<file path="src/rtl/mem_arbiter.sv">
// mem_arbiter: shares one external memory bus between the instruction fetch
// path and the data path of the core. One transaction is outstanding at a
// time; data has priority over fetch, bounded by a starvation counter.
//
// Ports:
//   clk, rst_n                 clock, async active-low reset
//   if_req/if_addr/if_gnt      fetch request, address, combinational grant
//   if_rvalid/if_rdata         fetch data return (pulse / held data)
//   d_req/d_we/d_addr/d_wdata/d_be/d_gnt
//                              data request payload, combinational grant
//   d_rvalid/d_rdata           data completion pulse / held read data
//   bus_req/bus_we/bus_addr/bus_wdata/bus_be
//                              registered memory-bus request fields
//   bus_ack/bus_rdata          memory completion pulse and read data
//
// state   | meaning
// --------+--------------------------------------------------------------
// IDLE    | no transaction on the bus; grants may issue this cycle
// BUSY_IF | fetch transaction on the bus, waiting for bus_ack
// BUSY_D  | data transaction on the bus, waiting for bus_ack
module mem_arbiter #(
  parameter int XLEN       = 32,
  parameter int STARVE_MAX = 4
) (
  input  logic              clk,
  input  logic              rst_n,
  input  logic              if_req,
  input  logic [XLEN-1:0]   if_addr,
  output logic              if_gnt,
  output logic              if_rvalid,
  output logic [XLEN-1:0]   if_rdata,
  input  logic              d_req,
  input  logic              d_we,
  input  logic [XLEN-1:0]   d_addr,
  input  logic [XLEN-1:0]   d_wdata,
  input  logic [XLEN/8-1:0] d_be,
  output logic              d_gnt,
  output logic              d_rvalid,
  output logic [XLEN-1:0]   d_rdata,
  output logic              bus_req,
  output logic              bus_we,
  output logic [XLEN-1:0]   bus_addr,
  output logic [XLEN-1:0]   bus_wdata,
  output logic [XLEN/8-1:0] bus_be,
  input  logic              bus_ack,
  input  logic [XLEN-1:0]   bus_rdata
);

  typedef enum logic [1:0] {IDLE, BUSY_IF, BUSY_D} state_t;

  localparam logic [3:0] STARVE_LIM = 4'(STARVE_MAX);

  state_t     state;
  logic [3:0] starve_cnt;
  logic       sel_if;
  logic       sel_d;

  // Grants are combinational. They are also held low while rst_n is asserted
  // so every output reads 0 during reset, even with requests pending.
  always_comb begin
    sel_d  = 1'b0;
    sel_if = 1'b0;
    if (rst_n && state == IDLE) begin
      sel_d  = d_req && !(if_req && starve_cnt == STARVE_LIM);
      sel_if = if_req && !sel_d;
    end
  end

  assign if_gnt = sel_if;
  assign d_gnt  = sel_d;

  always_ff @(posedge clk or negedge rst_n) begin
    if (!rst_n) begin
      state      <= IDLE;
      starve_cnt <= '0;
      if_rvalid  <= 1'b0;
      if_rdata   <= '0;
      d_rvalid   <= 1'b0;
      d_rdata    <= '0;
      bus_req    <= 1'b0;
      bus_we     <= 1'b0;
      bus_addr   <= '0;
      bus_wdata  <= '0;
      bus_be     <= '0;
    end else begin
      if_rvalid <= 1'b0;
      d_rvalid  <= 1'b0;
      case (state)
        IDLE: begin
          // bus_ack arriving here belongs to no transaction and is dropped.
          if (sel_d) begin
            state     <= BUSY_D;
            bus_req   <= 1'b1;
            bus_we    <= d_we;
            bus_addr  <= d_addr;
            bus_wdata <= d_we ? d_wdata : '0;
            bus_be    <= d_we ? d_be : '1;
            // Count only data grants that overtook a waiting fetch.
            if (if_req) begin
              if (starve_cnt != STARVE_LIM) starve_cnt <= starve_cnt + 4'd1;
            end else begin
              starve_cnt <= '0;
            end
          end else if (sel_if) begin
            state      <= BUSY_IF;
            bus_req    <= 1'b1;
            bus_we     <= 1'b0;
            bus_addr   <= if_addr;
            bus_wdata  <= '0;
            bus_be     <= '1;
            starve_cnt <= '0;
          end
        end
        BUSY_IF: begin
          if (bus_ack) begin
            state     <= IDLE;
            bus_req   <= 1'b0;
            if_rdata  <= bus_rdata;
            if_rvalid <= 1'b1;
          end
        end
        BUSY_D: begin
          if (bus_ack) begin
            state    <= IDLE;
            bus_req  <= 1'b0;
            d_rvalid <= 1'b1;
            if (!bus_we) d_rdata <= bus_rdata;
          end
        end
        default: begin
          state   <= IDLE;
          bus_req <= 1'b0;
        end
      endcase
    end
  end

endmodule

</file>
<file path="config.mk">
export PLATFORM = ihp-sg13g2
export DESIGN_NAME = mem_arbiter
export DESIGN_NICKNAME = d
export VERILOG_FILES = /design/src/rtl/mem_arbiter.sv
export SDC_FILE = /design/constraint.sdc
export NUM_CORES = 1
export LEC_CHECK = 0
export BUFFER_PORTS_ARGS = -buffer_cell sg13g2_buf_4
export CAP_MARGIN = 25
export CORE_ASPECT_RATIO = 1.5
export CORE_MARGIN = 25
export CORE_UTILIZATION = 45
export CTS_CLUSTER_DIAMETER = 60
export DETAILED_ROUTE_END_ITERATION = 12
export GPL_TIMING_DRIVEN = 0
export PLACE_DENSITY = 0.75
export SLEW_MARGIN = 20
export SYNTH_ARGS = -nofsm -noshare
export SYNTH_HDL_FRONTEND = slang
export SYNTH_SLANG_ARGS = --single-unit
</file>
<file path="constraint.sdc">
create_clock -name clk -period 2.8 [get_ports clk]
set_input_delay 0.56 -clock clk [delete_from_list [all_inputs] [get_ports clk]]
set_output_delay 0.56 -clock clk [all_outputs]
set_load 0.1 [all_outputs]
</file>
Word-level counts from Yosys, hierarchy flattened
Cells that the tools add are included.
Widths: inputs -> output; s select.

storage, ports and cells
  logic and storage cells = 61
  memory bits (writable) = 0
  output and inout port bits = 138
  flip-flop bits (word level) = 142
  bits in read-only memories = 0
  input bits = 138
  memories = 0
  latch bits = 0

operators by class
  reduce and logical (&&, ||, !) cells = 14
  shifts and indexed selects = 0
  equal/unequal tests = 7
  bitwise logic cells = 1
  divide/modulo/power cells = 0
  $add $sub $neg = 1
  multipliers = 0
  muxes and demuxes = 27
  $lt $le $gt $ge = 0

operator list
  cell                 number
  $mux 32              5
  $mux 4               7
  $mux 1               10
  $mux 2               3
  $reduce_and 2->1     3
  $reduce_and 3->1     2
  $add 4x1->4 const B  1
  $eq 4x3->1 const B   1
  $logic_and 1x1->1    4
  $ne 4x3->1 const B   1
  $pmux 2 s2           1
  $ne 3x2->1 const B   1
  $ne 3x3->1 const B   1
  $eq 2x1->1 const B   1
  $eq 2x2->1 const B   1
  $logic_not 1->1      2
  $logic_not 2->1      1
  $ne 2x1->1 const B   1
  $pmux 1 s2           1
  $reduce_bool 2->1    1
  $reduce_or 2->1      1
  $not 1->1            1

Logic depth before layout (Yosys ltp)
Gate-level depths: netlist of run 1.

  depth after elaboration = 10
  gate-level depth with buffers = 8
  mapped depth without buffers = 4

Worst setup path after synthesis of run 1
Ideal clock, no wire load.

  path type = input-to-output
  from = in if_req
  to = out d_gnt
  required time = 2.240 ns
  stages = 7
  path buffers = 3
  setup slack = 0.648 ns
  arrival = 1.592 ns
  path through = inv_1 > nor4_2 > buf_8 > nand2b_1 > buf_8 > buf_16 > nor2_1

on the way
  cells in the longest elaborated chain, start to end = 4

RTL lines
  element            RTL line  text
  from (decl)        27        input logic if_req,
  $logic_and 1x1->1  64        sel_d = d_req && !(if_req && starve_cnt == STARVE_LIM);
  $logic_not 1->1    64
  $logic_and 1x1->1  64
  $mux 1             63        if (rst_n && state == IDLE) begin
  to (decl)          37        output logic d_gnt,

No other way between the ends.

Worst setup path after layout of run 1
  from = in rst_n
  to = out d_gnt

on the way
  cells in the longest elaborated chain, start to end = 2

RTL lines
  element            RTL line  text
  from (decl)        26        input logic rst_n,
  $logic_and 1x1->1  63
  $mux 1             63

No other way between the ends.

==> results.md, run 1 <==
- Yosys synthesis warning count: 1
- CP max-delay cell: buf_4
- Max-Slew Margin vs Limit: 87.6%
- CTS sink cnt: 142
- Power Dens Cells: 582 nW/um^2
- Sequential element share of the synthesized area: 60.3%
- Area growth from synthesis to layout: 51.9%
- Crit end category: primary output
- FF+latch count, synth: 142
- Syn_area_per_cell: 21.5 sq um
- Nets: 1,060
- Reg power frac: 37.8%
- Routed wire per std cell: 34.4 um
- Mapped Area: 11,500 sq um
- Htree depth: 5
- Total die area: 44,500 sq um
- Vias/cell: 5.87
- Gpl congestion: 0.601
- Die width: 181 um
- Vias in the first global route: 5,912
- Worst-case clock buffer depth: 3
- Dpl ws: -0.104 ns
- First-pass GRT wire length: 47,900 um
- Share of cells above drive strength 1: 39.9%
- Worst path required time: 2.24 ns
- DRC errors left: 0
- Initial antenna violation count: 0
- Final ANT Viol Nets: 0
- Yosys top cell by area: dfrbpq_1
- Share of Yosys cell area claimed by the top area cell type: 60.3%
- Worst-Skew Late Latency: 0.36 ns
- Hold EP: bus_wdata[14]
- Failing checks: fanout limit
- CP top delay family: buffers and inverters
- Final Worst Setup Slack: 0.255 ns
- Drt pass-1 iters: 4
- CP Max Fanout: 8
- Ports: 276
- Worst reg2reg endpoint: bus_addr[9]
- DP HPWL: 26,200 um
- Slowest stage delay, CP: 0.18 ns
- Critical path class: input port to primary output
- Hold Startpoint: bus_wdata[14]
- Final period utilization: 90.9%
- DRT Wirelength: 32,100 um
- Synthesized instance count: 537
- Crit-path cells: buf_4, buf_2, buf_2, nand2b_2, or2_2, buf_8, buf_1, buf_4, buf_1, nor2_1, buf_4
- Pint: 6.44 mW
- Final number of setup-violating endpoints: 0
- Tap Cells: 0
- Buffers added on ports: 274
- Largest net degree at the start of global routing: 17
- Overall power: 10.2 mW
- Total global routing overflow: 0
- Max-fanout violation count: 1
- Number of unique standard cell types used by synthesis: 29
- Rows: 51
- Final Max Slew Viols: 0
- Crit path top cell by count: buf_4
- R2r setup slk: 1.18 ns
- Min Tclk post-route: 2.55 ns
- Final Hold Fails: 0
- Ant. Diodes: 0
- Lkg Pwr: 660 nW
- CTS tree: done
- Combinational group share of total power: 38.2%
- Setup TNS: 0 ns
- Worst hold slack: 0.283 ns
- Unrepaired setup endpoints after global routing: false
- Status: finished with violations
- Chip height: 246 um
- Critical Path Source Type: input port
- Initial core utilization: 46.0%
- Min-Delay Path Depth: 2
- Core area: 25,100 sq um
- Ranking of synthesized cells by area: dfrbpq_1 (60%), mux2_1 (10%), a221oi_1 (4.0%)
- Initial DRC Count: 341
- Clock transition at path regs: 0.02 ns
- Worst R2R Start: state[1]
- Reg2Reg Depth: 9
- Critical Path AT: 1.99 ns
- TritonCTS Buffers: 49
- Peak supply drop: 5.85 mV
- Buf+Inv Stages, Crit Path: 8
- CTS root buf: buf_8
- Switching part of the total: 36.9%
- Max-cap viol count: 0
- Clk network pwr share: 24.0%
- Via count: 5,480
- Syn_nets: 675
- Clk_skew: 0.00658 ns
- Fmax: 393 MHz
- Tightest Pin Transition: 0.310 ns
- GRT Overall Usage: 9.69%
- Psw: 3.77 mW
- Worst hold path type: flip-flop to flip-flop
==> timing repair <==
action                     CTS  global route
setup endpoints to repair    1             1
resized for setup            2             0
hold buffers                 0             0
setup buffers                0             0
==> logic make-up after synthesis <==
kind of cell    Yosys count  share of synthesized area (%)
flops                   142                           60.3
simple gates            129                           10.2
buf+inv                 121                           11.4
compound gates           81                           8.14
mux                      64                           10.1
==> worst register-to-register path, stage by stage (launching register included) <==
cell      delay [ns]
dfrbpq_1        0.18
buf_8           0.07
buf_1           0.13
or3_2           0.20
buf_4           0.09
buf_16          0.07
buf_1           0.22
buf_8           0.14
buf_1           0.16
a221oi_1        0.20
==> power by group through the flow <==
| stage | Combinational (mW) | Sequential, mW | Clock [mW] |
|---|---|---|---|
| 2_1_floorplan | 0.539 | 6.01 | 0 |
| 3_3_place_gp | 3.86 | 3.85 | 0 |
| 3_5_place_dp | 3.91 | 3.87 | 0 |
| 4_1_cts | 3.93 | 3.86 | 2.48 |
| 5_1_grt | 4.03 | 3.90 | 2.57 |
| 6_report | 3.90 | 3.86 | 2.45 |
==> state kept, by name, indices dropped and copies added (netlist names), 2 cells and up <==
signal	cells
bus_addr	32
bus_be	4
bus_wdata	32
d_rdata	32
if_rdata	32
starve_cnt	4
state	2
==> cells in the mapped netlist <==
library cell and instances:
nand2b_1 3, nand3_1 1, nand2b_2 2, nor3_2 1, buf_2 9, a22oi_1 5
or3_1 3, nand2_1 36, a221oi_1 32, nand3b_1 2, buf_4 10, nor4_1 35
a21oi_1 2, or3_2 1, dfrbpq_1 142, buf_1 6, buf_8 11, and2_2 1
nor2b_1 2, buf_16 8, or2_2 1, or2_1 2, mux2_1 64, nor2b_2 3
nor4_2 1, inv_1 77, o21ai_1 36, a21o_1 6, nor2_1 35
==> through the flow <==
step,std cells,area [sq um],util (%)
after floorplan,537,11500,-
after global placement,811,15500,61.9
after detailed placement,872,16000,63.7
after CTS,935,17500,70.0
after global routing,934,17500,69.9
final,934,17500,69.9
==> placed cells by master, fill, tap and decap left out, drive strengths merged, types with 2 or more instances in the layout <==
master,count
dfrbpq,142
a22oi,5
a21o,6
nor2,35
or2,3
mux2,64
nor2b,5
a221oi,32
nand2b,5
nand2,36
nor4,36
a21oi,2
o21ai,36
or3,4
nand3b,2
inv,91
buf,427
==> worst max-delay path by stage <==
| stage | depth (start not counted) | from | slack [ns] | to |
|---|---|---|---|---|
| 2_1_floorplan | 7 | if_req | 0.65 | d_gnt |
| 4_1_cts | 12 | rst_n | 0.03 | d_gnt |
| 3_5_place_dp | 12 | rst_n | -0.10 | d_gnt |
| 6_report | 11 | rst_n | 0.25 | d_gnt |
| 5_1_grt | 11 | rst_n | 0.13 | d_gnt |
| 3_3_place_gp | 7 | rst_n | 0.07 | if_gnt |
==> routing by layer <==
| layer | GRT usage (%) | wire length [um] |
|---|---|---|
| Metal5 | 0 | 0 |
| Metal4 | 0.307 | 1090 |
| Metal3 | 15.2 | 14600 |
| Metal2 | 24.3 | 16500 |
==> area by class of cell <==
cell class	count	area (sq um)
inverters	77	419
clock inverters	14	76.2
plain buffers	44	893
fillers	1081	7540
multi-input cells	274	3270
repair buffers	334	4420
clock buffers	49	1500
flip-flops and latches	142	6960
Power figures use the tool's default switching activity.
==> run 2, diff against run 1 <==
--- a/config.mk
+++ b/config.mk
@@ -9,11 +9,11 @@
 export CAP_MARGIN = 25
 export CORE_ASPECT_RATIO = 1.5
 export CORE_MARGIN = 25
-export CORE_UTILIZATION = 45
+export CORE_UTILIZATION = 54
 export CTS_CLUSTER_DIAMETER = 60
 export DETAILED_ROUTE_END_ITERATION = 12
 export GPL_TIMING_DRIVEN = 0
-export PLACE_DENSITY = 0.75
+export PLACE_DENSITY = 0.88
 export SLEW_MARGIN = 20
 export SYNTH_ARGS = -nofsm -noshare
 export SYNTH_HDL_FRONTEND = slang
==> run 2 against run 1 <==
  * The flow still finishes with violations (fanout limit)
  * Cell area is essentially flat
  * Largest cell class unchanged
  * Clock skew grew 0.0043 ns
  * Cell count shrank 0.11%
==> results.md, run 2 (same netlist as run 1, synthesis figures left out) <==
- Unrepaired setup endpoints after global routing: false
- Nets: 1,059 (-0.094%)
- Final ANT Viol Nets: 0 (unchanged)
- Buffers added on ports: 274 (unchanged)
- Failing checks: fanout limit
- Ant. Diodes: 0 (unchanged)
- Critical Path Source Type: input port
- Max-cap viol count: 0 (unchanged)
- Tap Cells: 0 (unchanged)
- Fillcell total: 636 (-41%)
- Power Dens Cells: 584 nW/um^2 (+0.37%)
- Share of cells above drive strength 1: 40.0% (+0.043 points)
- Tightest Pin Transition: 0.287 ns (-0.0234 ns)
- Crit-path cells: buf_4, buf_2, buf_2, nand2b_2, or2_2, buf_8, buf_1, buf_4, buf_1, nor2_1, buf_4
- Crit path top cell by count: buf_4
- Crit end category: primary output
- Die width: 169 um (-6.3%)
- Clock transition at path regs: 0.02 ns (about the same)
- Most common cell after layout, fill and taps aside: buf_4
- Worst-Skew Late Latency: 0.37 ns (about the same)
- Worst path required time: 2.24 ns (about the same)
- First-pass GRT wire length: 49,200 um (+2.9%)
- Via count: 5,634 (+2.8%)
- Post-CTS setup buffer count: 0 (unchanged)
- Critical Path AT: 2.02 ns (+0.03 ns)
- Status: finished with violations
- Most frequent cells in the layout: buf_4 (284), dfrbpq_1 (142), inv_1 (91)
- Design area: 17,500 sq um (about the same)
- Min Tclk post-route: 2.58 ns (+0.0326 ns)
- CP Max Fanout: 8 (unchanged)
- Max-fanout violation count: 1 (unchanged)
- Initial antenna violation count: 0 (unchanged)
- CTS root buf: buf_8
- GRT Overall Usage: 11.7% (+2.0 points)
- Overall power: 10.2 mW (+0.33%)
- Slowest stage delay, CP: 0.19 ns (about the same)
- Vias in the first global route: 5,995 (+1.4%)
- Drt pass-1 iters: 5 (+1)
- Final period utilization: 92.1% (+1.2 points)
- Gpl congestion: 0.611 (+1.6%)
- Area growth from synthesis to layout: 51.9% (about the same)
- Total die area: 38,800 sq um (-13%)
- DRC errors left: 0 (unchanged)
- DP HPWL: 26,600 um (+1.4%)
- CP top delay family: buffers and inverters
- CTS sink cnt: 142 (unchanged)
- Vias/cell: 6.04 (+2.9%)
- Total global routing overflow: 0 (unchanged)
- TritonCTS Buffers: 49 (unchanged)
- Final Max Slew Viols: 0 (unchanged)
- Worst-case clock buffer depth: 3 (unchanged)
- Initial DRC Count: 354 (+3.8%)
- Buf+Inv Stages, Crit Path: 8 (unchanged)
- Routed wire per std cell: 35.8 um (+4.1%)
- DRT Wirelength: 33,400 um (+4.0%)
- Worst hold path type: flip-flop to flip-flop
- Ports: 276 (unchanged)
- Lkg Pwr: 400 nW (-39%)
- Final Hold Fails: 0 (unchanged)
- Clk_skew: 0.0109 ns (+0.00427 ns)
- CTS tree: done
- Core area: 20,600 sq um (-18%)
- Max-Slew Margin vs Limit: 88.6% (+0.93 points)
- Initial core utilization: 56.0% (+10 points)
- Peak supply drop: 17.6 mV (+200%)
- Chip height: 229 um (-6.9%)
- Final number of setup-violating endpoints: 0 (unchanged)
- Largest net degree at the start of global routing: 17 (unchanged)
- Post-DP Area: 16,000 sq um (about the same)
- Fmax: 388 MHz (-1.3%)
- Htree depth: 5 (unchanged)
- Worst hold slack: 0.286 ns (+0.00301 ns)
- Critical path class: input port to primary output
- CP max-delay cell: buf_4
- Rows: 46 (-9.8%)
==> run 2: cell type report <==
class,instances,area (sq um),area share [%]
inverter,77,419,2.39
clock buffer,49,1500,8.58
buffer,44,893,5.09
clock inverter,14,76.2,0.435
multi-input combinational,274,3270,18.7
timing repair buffer,333,4410,25.1
sequential,142,6960,39.7
==> run 2: through the flow <==
step | std cells | setup slack [ns] | TNS (ns) | utilization [%]
floorplan | 537 | 0.648 | 0 | -
global route | 933 | 0.139 | 0 | 85.0
finish | 933 | 0.222 | 0 | 85.0
CTS | 934 | 0.00639 | 0 | 85.1
detailed placement | 871 | -0.107 | -0.107 | 77.4
global placement | 811 | 0.0636 | 0 | 75.3
==> run 2: metal layers <==
layer   track usage (%)  wire, um
Metal4            0.607      1560
Metal3             17.4     14400
Metal5                0         0
Metal2             30.3     17500
==> run 2: final timing paths <==
check / start / slack, ns / to / cells after the start
max: rst_n / 0.22 / d_gnt / 11
min: bus_wdata[20] / 0.29 / bus_wdata[20] / 2
max reg2reg: state[1] / 1.20 / bus_addr[13] / 9
min reg2reg: bus_wdata[20] / 0.29 / bus_wdata[20] / 2
max in group asynchronous: rst_n / 1.61 / if_rdata[10] / 4
min in group asynchronous: rst_n / 0.54 / bus_addr[21] / 2
==> run 2: worst reg2reg max path: stages (launching register included) <==
cell	delay [ns]
dfrbpq_1	0.18
buf_8	0.07
buf_1	0.12
or3_2	0.20
buf_4	0.09
buf_16	0.07
buf_1	0.21
buf_8	0.14
buf_1	0.15
a221oi_1	0.21
==> run 2: timing repair <==
item                                    4_1_cts  5_1_grt
endpoints found under the setup margin        1        1
gates resized for setup                       2        0
hold buffers                                  0        0
==> run 2: where the power goes <==
group | internal (mW) | switching [mW] | total (mW)
clock | 1.71 | 0.734 | 2.44
combinational | 1.12 | 2.81 | 3.94
sequential | 3.61 | 0.260 | 3.87
total | 6.44 | 3.81 | 10.2
==> run 3, diff against run 2 <==
--- a/config.mk
+++ b/config.mk
@@ -14,7 +14,9 @@
 export DETAILED_ROUTE_END_ITERATION = 12
 export GPL_TIMING_DRIVEN = 0
 export PLACE_DENSITY = 0.88
+export RECOVER_POWER = 50
 export SLEW_MARGIN = 20
 export SYNTH_ARGS = -nofsm -noshare
 export SYNTH_HDL_FRONTEND = slang
 export SYNTH_SLANG_ARGS = --single-unit
+export TNS_END_PERCENT = 10
==> run 3 against run 2 <==
  * The run still ends with fanout limit unresolved
  * Sequential power barely moved
  * Combinational power fell by 4%
  * Clock power barely moved
==> results.md, run 3 (same netlist as run 1, synthesis figures left out) <==
- Status: finished with violations
- Failing checks: fanout limit
- Largest net degree at the start of global routing: 17 (unchanged)
- Share of cells above drive strength 1: 33.4% (-6.5 points)
- Ports: 276 (unchanged)
- Final Max Slew Viols: 0 (unchanged)
- Critical path class: input port to primary output
- DP HPWL: 26,600 um (unchanged)
- Worst-Skew Late Latency: 0.37 ns (about the same)
- R2r setup slk: 0.49 ns (-0.71 ns)
- Worst path required time: 2.24 ns (about the same)
- Power Dens Cells: 591 nW/um^2 (+1.2%)
- Nets: 1,059 (unchanged)
- Tightest Pin Transition: 0.473 ns (+0.187 ns)
- Reg2Reg Depth: 9 (unchanged)
- Final Non-Filler Cells: 933 (unchanged)
- Htree depth: 5 (unchanged)
- Rows: 46 (unchanged)
- Clock transition at path regs: 0.02 ns (about the same)
- Initial DRC Count: 409 (+16%)
- Ant. Diodes: 0 (unchanged)
- Final period utilization: 94.0% (+2.0 points)
- DRC errors left: 0 (unchanged)
- Max-cap viol count: 0 (unchanged)
- Peak supply drop: 18.2 mV (+3.4%)
- CTS sink cnt: 142 (unchanged)
- Most frequent cells in the layout: buf_4 (234), dfrbpq_1 (142), buf_1 (120)
- Design area: 17,000 sq um (-2.9%)
- Clk_skew: 0.0106 ns (-0.000250 ns)
- Post-CTS Resized: 2 (unchanged)
- Final Hold Fails: 0 (unchanged)
- Max-fanout violation count: 1 (unchanged)
- Post-DP Area: 16,000 sq um (unchanged)
- Worst hold path type: flip-flop to flip-flop
- Gpl congestion: 0.611 (unchanged)
- Worst reg2reg endpoint: d_rdata[4]
- CP Max Fanout: 8 (unchanged)
- Total global routing overflow: 0 (unchanged)
- Post-CTS setup buffer count: 0 (unchanged)
- Core area: 20,600 sq um (unchanged)
- Die width: 169 um (unchanged)
- Hold_buf cts: 0 (unchanged)
- Worst-case clock buffer depth: 3 (unchanged)
- Min-Delay Path Depth: 2 (unchanged)
- Placed cells: 871 (unchanged)
- Hold EP: bus_wdata[4]
- Via count: 5,632 (-0.035%)
- Vias in the first global route: 5,995 (unchanged)
- Unrepaired setup endpoints after global routing: false
- Critical Path Source Type: input port
- Crit end category: primary output
- Most common cell after layout, fill and taps aside: buf_4
- Final ANT Viol Nets: 0 (unchanged)
- Initial core utilization: 56.0% (unchanged)
- Vias/cell: 6.04 (about the same)
- Tap Cells: 0 (unchanged)
- Routed wire per std cell: 35.9 um (about the same)
- Lkg Pwr: 411 nW (+2.6%)
- First-pass GRT wire length: 49,200 um (unchanged)
- Setup crit start: rst_n
- GRT Overall Usage: 11.7% (unchanged)
- Worst R2R Start: state[1]
- Initial antenna violation count: 0 (unchanged)
- Min Tclk post-route: 2.63 ns (+0.0550 ns)
- DRT Wirelength: 33,500 um (about the same)
- Final number of setup-violating endpoints: 0 (unchanged)
- Critical Path AT: 2.07 ns (+0.05 ns)
- Drt pass-1 iters: 5 (unchanged)
- Total die area: 38,800 sq um (unchanged)
- Worst hold slack: 0.282 ns (-0.00402 ns)
- CTS root buf: buf_8
- Max-Slew Margin vs Limit: 81.1% (-7.4 points)
- Area growth from synthesis to layout: 47.5%
- Chip height: 229 um (unchanged)
- TritonCTS Buffers: 49 (unchanged)
- CTS tree: done
- Setup TNS: 0 ns (unchanged)
- Final Core Density: 82.6% (-2.5 points)
- Fmax: 380 MHz (-2.1%)
- Buffers added on ports: 274 (unchanged)
- Hold Startpoint: bus_wdata[4]
## run 3: changes by cell type in the layout (fill, tap and decap cells not counted), sizes merged
cell / previous run / this run
dlygate4sd3: 0 / 2
buf: 426 / 424
## run 3: layout make-up
class	count	area [sq um]
multi-input combinational	274	3270
clock buffer	49	1500
timing repair buffer	333	4040
buffer	44	758
inverter	77	419
sequential	142	6960
fill	697	3590
clock inverter	14	76.2
## run 3: power by group
group          internal (mW)  switching, mW
clock                   1.71          0.735
sequential              3.61          0.247
combinational          0.964           2.81
total                   6.28           3.79
## run 3: critical path, cell delays in order
cell,delay (ns)
buf_4,0.10
buf_1,0.17
buf_2,0.19
nand2b_2,0.08
or2_2,0.16
buf_8,0.09
buf_1,0.15
buf_4,0.12
buf_1,0.15
nor2_1,0.10
buf_4,0.19
## run 3: per-layer routing
layer	vias up	wire (um)	global-route usage [%]
Metal5	-	0	0
Metal4	0	1370	0.607
Metal3	182	14400	17.4
Metal2	2719	17600	30.3
Metal1	2731	-	-
## run 3: how the worst max path moves through the flow
stage	cells past startpoint	slack [ns]	to
after floorplan	7	0.65	d_gnt
final	11	0.17	d_gnt
after CTS	12	0.006	d_gnt
after detailed placement	12	-0.11	d_gnt
after global placement	7	0.06	if_gnt
after global routing	11	0.08	d_gnt
## run 3: per-stage QoR
| step | setup WS, ns | power [mW] |
|---|---|---|
| after floorplan | 0.648 | 6.55 |
| after CTS | 0.00639 | 10.3 |
| after global routing | 0.0809 | 10.3 |
| final | 0.167 | 10.1 |
| after detailed placement | -0.107 | 7.79 |
| after global placement | 0.0636 | 7.69 |
